File: src/rtl/ctr_stream_scheduler.sv
// ctr_stream_scheduler: CTR-mode block sequencer with 2-deep keystream prefetch and ciphertext register.
// Define CTR_WRAP_GUARD_EN to reject descriptors whose counter would wrap (adds wrap_err).
module ctr_stream_scheduler #(
  parameter int CTR_WIDTH = 32,
  parameter int LEN_WIDTH = 16
) (
  input  logic                 clk,
  input  logic                 reset_n,
  input  logic                 cfg_valid,
  output logic                 cfg_ready,
  input  logic [127:0]         cfg_iv,
  input  logic [LEN_WIDTH-1:0] cfg_nblocks,
  input  logic                 pt_valid,
  output logic                 pt_ready,
  input  logic [127:0]         pt_data,
  output logic                 ct_valid,
  input  logic                 ct_ready,
  output logic [127:0]         ct_data,
  output logic                 ct_last,
  output logic                 eng_start,
  output logic [127:0]         eng_block,
  input  logic [127:0]         eng_keystream,
  input  logic                 eng_done,
  output logic                 busy,
`ifdef CTR_WRAP_GUARD_EN
  output logic                 wrap_err,
`endif
  output logic                 msg_done
);
  typedef enum logic [1:0] {IDLE, RUN, FIN} state_t;
  state_t state, state_nx;
  logic [127:0] iv, ks0, ks1;
  logic [LEN_WIDTH-1:0] nblocks, issued, consumed;
  logic [1:0] ks_count;
  logic in_flight, push, pop, cfg_hs, cfg_bad;
`ifdef CTR_WRAP_GUARD_EN
  localparam int SW = CTR_WIDTH + LEN_WIDTH + 1;
  logic [SW-1:0] wrap_sum;
  assign wrap_sum = SW'(cfg_iv[CTR_WIDTH-1:0]) + SW'(cfg_nblocks);
  assign cfg_bad = wrap_sum > (SW'(1) << CTR_WIDTH);
`else
  assign cfg_bad = 1'b0;
`endif
  assign cfg_ready = state == IDLE;
  assign busy = state != IDLE;
  assign msg_done = state == FIN;
  assign cfg_hs = cfg_valid && cfg_ready;
  assign eng_start = state == RUN && !in_flight && issued < nblocks && ks_count < 2'd2;
  // While a block is in flight, issued has already advanced; step back to keep eng_block stable.
  assign eng_block = {iv[127:CTR_WIDTH], iv[CTR_WIDTH-1:0] + CTR_WIDTH'(issued) - CTR_WIDTH'(in_flight)};
  assign push = eng_done && in_flight;
  assign pt_ready = state == RUN && ks_count != 2'd0 && (!ct_valid || ct_ready);
  assign pop = pt_valid && pt_ready;
  always_comb begin
    state_nx = state;
    if (cfg_hs && !cfg_bad) state_nx = cfg_nblocks != '0 ? RUN : FIN;
    else if (state == RUN && ct_valid && ct_ready && ct_last) state_nx = FIN;
    else if (state == FIN) state_nx = IDLE;
  end
  always_ff @(posedge clk or negedge reset_n) begin
    if (!reset_n) begin
      state <= IDLE;
      iv <= '0;
      nblocks <= '0;
      issued <= '0;
      consumed <= '0;
      in_flight <= 1'b0;
      ks0 <= '0;
      ks1 <= '0;
      ks_count <= '0;
      ct_valid <= 1'b0;
      ct_data <= '0;
      ct_last <= 1'b0;
`ifdef CTR_WRAP_GUARD_EN
      wrap_err <= 1'b0;
`endif
    end else begin
      state <= state_nx;
`ifdef CTR_WRAP_GUARD_EN
      wrap_err <= cfg_hs && cfg_bad;
`endif
      if (cfg_hs && !cfg_bad) begin
        iv <= cfg_iv;
        nblocks <= cfg_nblocks;
        issued <= '0;
        consumed <= '0;
      end
      if (eng_start) begin
        in_flight <= 1'b1;
        issued <= issued + 1'b1;
      end else if (push) in_flight <= 1'b0;
      // Head is ks0; a push lands behind whatever survives this cycle's pop.
      if (pop) ks0 <= (push && ks_count == 2'd1) ? eng_keystream : ks1;
      else if (push && ks_count == 2'd0) ks0 <= eng_keystream;
      if (push && !pop && ks_count == 2'd1) ks1 <= eng_keystream;
      ks_count <= ks_count + 2'(push) - 2'(pop);
      if (pop) begin
        ct_data <= pt_data ^ ks0;
        ct_valid <= 1'b1;
        ct_last <= consumed == nblocks - 1'b1;
        consumed <= consumed + 1'b1;
      end else if (ct_ready) ct_valid <= 1'b0;
    end
  end
endmodule
File: config.mk
export PLATFORM = ihp-sg13g2
export DESIGN_NAME = ctr_stream_scheduler
export DESIGN_NICKNAME = d
export VERILOG_FILES = /design/src/rtl/ctr_stream_scheduler.sv
export SDC_FILE = /design/constraint.sdc
export NUM_CORES = 1
export LEC_CHECK = 0
export ABC_CLOCK_PERIOD_IN_PS = 2600
export BUFFER_PORTS_ARGS = -buffer_cell sg13g2_buf_4
export CAP_MARGIN = 20
export CORE_ASPECT_RATIO = 0.8
export CORE_MARGIN = 25
export CORE_UTILIZATION = 56
export CTS_BUF_LIST = sg13g2_buf_2
export DETAILED_ROUTE_END_ITERATION = 16
export PLACE_DENSITY = 0.91
export SYNTH_ARGS = -nofsm -noshare
export SYNTH_HDL_FRONTEND = slang
export SYNTH_SLANG_ARGS = --single-unit
File: constraint.sdc
create_clock -name clk -period 2.6 [get_ports clk]
set_clock_uncertainty 0.05 [all_clocks]
set_input_delay 0.52 -clock clk [delete_from_list [all_inputs] [get_ports clk]]
set_output_delay 0.52 -clock clk [all_outputs]
set_load 0.02 [all_outputs]
==> impl_metrics.env <==
export IMPL_die_area_um2=121000
export IMPL_cp_required_ns=2.03
export IMPL_peakVddDrop_uv=15400
export IMPL_grt_pass1_vias=23900
export IMPL_hold_class="in -> reg"
export IMPL_root_buffer="buf_2"
export IMPL_dr_pass1_iters=5
export IMPL_grt_max_degree=17
export IMPL_maxSlewHeadroom=0.782
export IMPL_syn_avg_cell_area_um2=18.7
export IMPL_cap_violations=0
export IMPL_setup_viol=29
export IMPL_synth_ff_latch_count=567
export IMPL_synth_cell_types=34
export IMPL_power_leakage_nw=1970
export IMPL_antenna_found_initial=1
export IMPL_drv_fanout=1
export IMPL_portBuffers=668
export IMPL_core_um2=88000
export IMPL_crit_path_frequent_cell="o21ai_1"
export IMPL_synth_nets=3067
export IMPL_worstSetupStartpointType="flip-flop"
export IMPL_final_cells=4015
export IMPL_gr_total_overflow=0
export IMPL_io_pins=669
export IMPL_clk_latency_ns=0.68
export IMPL_yosys_area_share_simple=0.117
export IMPL_synth_compound_area_frac=0.0998
export IMPL_post_route_period_util=1.33
export IMPL_dp_hpwl_mm=99.7
export IMPL_status="finished with violations"
export IMPL_worst_pin_slew_ns=0.546
export IMPL_final_common_cell="buf_4"
export IMPL_path_clk_slew_ns=0.08
export IMPL_dr_total_vias=28400
export IMPL_postSynthCellCount=2661
export IMPL_grt_first_pass_wirelength_mm=188
export IMPL_min_period_ns=3.45
export IMPL_cp_slowest_cell="nand4_1"
export IMPL_wl_mm=164
export IMPL_initial_utilization=0.565
export IMPL_synthMuxAreaShare=0.107
export IMPL_fp_dieH_um=317
export IMPL_p_per_area_nw_per_um2=415
export IMPL_cts_tree="built"
export IMPL_hold_viol=0
export IMPL_timing_worst_setup_path_type="reg -> out"
export IMPL_drive_gt1_frac=0.241
export IMPL_fmax_mhz=290
export IMPL_area_growth_pct=37.3
export IMPL_end_kind="primary output"
export IMPL_crit_family="compound AO/OA/AOI/OAI gates"
export IMPL_htree_levels=5
export IMPL_netlist_area_um2=49800
export IMPL_critical_path_max_stage_delay_ns=0.25
export IMPL_final_cell_mix="buf_4 (674), dfrbpq_1 (553), nand2_1 (419)"
export IMPL_ys_warn_count=1
export IMPL_yosysSeqAreaShare=0.558
export IMPL_drc_errors=0
export IMPL_setup_ws_ns=-0.853
export IMPL_r2r_slack_ns=0.28
export IMPL_cts_max_path_buffers=4
export IMPL_dpl_cell_area_um2=59400
export IMPL_placed_cells=3338
export IMPL_wire_per_inst_um=40.9
export IMPL_fin_setup_tns_ns=-16.53
export IMPL_rows=70
export IMPL_slew_viol_final=0
export IMPL_final_area_um2=68300
export IMPL_diodes=0
export IMPL_taps=0
export IMPL_viasPerCell=7.06
export IMPL_grt_usage=0.133
export IMPL_crit_arrival_ns=2.88
export IMPL_failed_checks="max-fanout violations, negative setup slack"
export IMPL_ant_nets=0
export IMPL_crit_path_cell_trace="o21ai_1 > a22oi_1 > a221oi_1 > o21ai_1 > nand4_1 > nor4_2 > o21ai_1 > buf_2 > a21oi_2 > buf_8 > mux2_1 > xnor2_1 > buf_4"
export IMPL_finalNetCount=4372
export IMPL_place_gp_congestion=0.616
export IMPL_numCtsBuffers=174
export IMPL_synth_comb_area_leader="simple AND/OR/NAND/NOR gates"
export IMPL_die_x_um=383
export IMPL_drt_iter0_markers=3192
export IMPL_cts_sinks=567
export IMPL_rsz0062_at_grt="yes"
export IMPL_path_buf_inv=3
export IMPL_timing_critical_path_fanout_max=7
export IMPL_synthXorXnorAreaFrac=0.0610
-- cells by family after synthesis --
kind of cell              Yosys count
AOI/OAI and AO/OA                 511
xor gates and xnor gates          209
buffers and inverters             361
DFF                               567
muxes                             293
and+or+nand+nor                   720
-- power breakdown --
part	switching (W)	internal, W	total, W
sequential	0.00153	0.0157	0.0172
clock	0.00257	0.00141	0.00398
combinational	0.00372	0.00338	0.00711
-- worst register-to-register path: cells and delay by family (launching register included) --
kind	cells	stage delay [ns]
buffers and inverters	7	1.46
and+or+nand+nor	4	0.39
DFF	1	0.20
AOI/OAI and AO/OA	1	0.11
-- registers in the layout (all words and copies together) (netlist names) --
| signal | cells |
|---|---|
| ks_count | 2 |
| ks1 | 128 |
| in_flight | 1 |
| ct_last | 1 |
| ct_valid | 1 |
| state | 2 |
| ks0 | 128 |
| nblocks | 16 |
| issued | 16 |
| consumed | 16 |
| iv | 128 |
| ct_data | 128 |
-- worst paths after layout --
path,cells past startpoint,from,to
setup reg to reg,12,ct_valid,ct_data[87]
hold / removal,3,pt_data[69],ct_data[69]
hold reg to reg,2,ct_data[112],ct_data[112]
max in group asynchronous,5,reset_n,ks0[82]
min in group asynchronous,2,reset_n,ks1[101]
setup / recovery,13,iv[0],eng_block[26]
-- per-stage QoR --
stage                     power [W]  hold WS [ns]  setup WS (ns)   util
after floorplan              0.0202         0.220          0.321      -
after global placement       0.0229         0.224          0.119  0.675
after detailed placement     0.0234         0.229        -0.0468  0.675
after CTS                    0.0269      0.000518         -0.515  0.713
after global routing         0.0292       -0.0355         -0.995  0.776
final                        0.0283        0.0540         -0.853  0.776
-- layout make-up --
class	count	area, um^2
Clock buffer	177	1610
Clock inverter	48	272
Fill cell	2892	19700
Inverter	36	209
Multi-Input combinational cell	1733	19300
Sequential cell	567	27800
Timing Repair Buffer	1454	19200
-- cells in the mapped netlist (all sizes together) --
library cell  instances  share of area
dfrbpq              567           0.56
nand2               421          0.061
buf                 325          0.053
mux2                293           0.11
o21ai               276          0.050
xnor2               188          0.055
a22oi               105          0.023
a21oi                98          0.018
nor2                 73          0.011
nor2b                56          0.010
inv                  36         0.0040
nand3                28         0.0051
nor3                 28         0.0054
nand2b               23         0.0042
xor2                 21         0.0061
or2                  20         0.0036
a21o                 19         0.0048
and2                 17         0.0031
nand4                17         0.0037
a221oi               13         0.0038
nor4                 13         0.0031
and3                 10         0.0026
and4                  6         0.0018
nand3b                3        0.00077
or3                   3        0.00077
or4                   2        0.00058
-- metal layers --
metal | up-vias | wire, um | GRT usage
Metal3 | 2399 | 55100 | 0.178
Metal5 | - | 163 | 0
Metal2 | 13900 | 86900 | 0.366
Metal1 | 12000 | - | -
Metal4 | 43 | 22000 | 0.00844
-- what timing repair did --
action / CTS / global route
cloned: 0 / 0
endpoints found under the setup margin: 27 / 30
setup buffers: 59 / 22
hold buffers: 54 / 326
gates resized for setup: 43 / 28
hold endpoints to repair: 54 / 369
pin swaps: 29 / 28
Note: power is estimated with default switching activity, not from simulation.
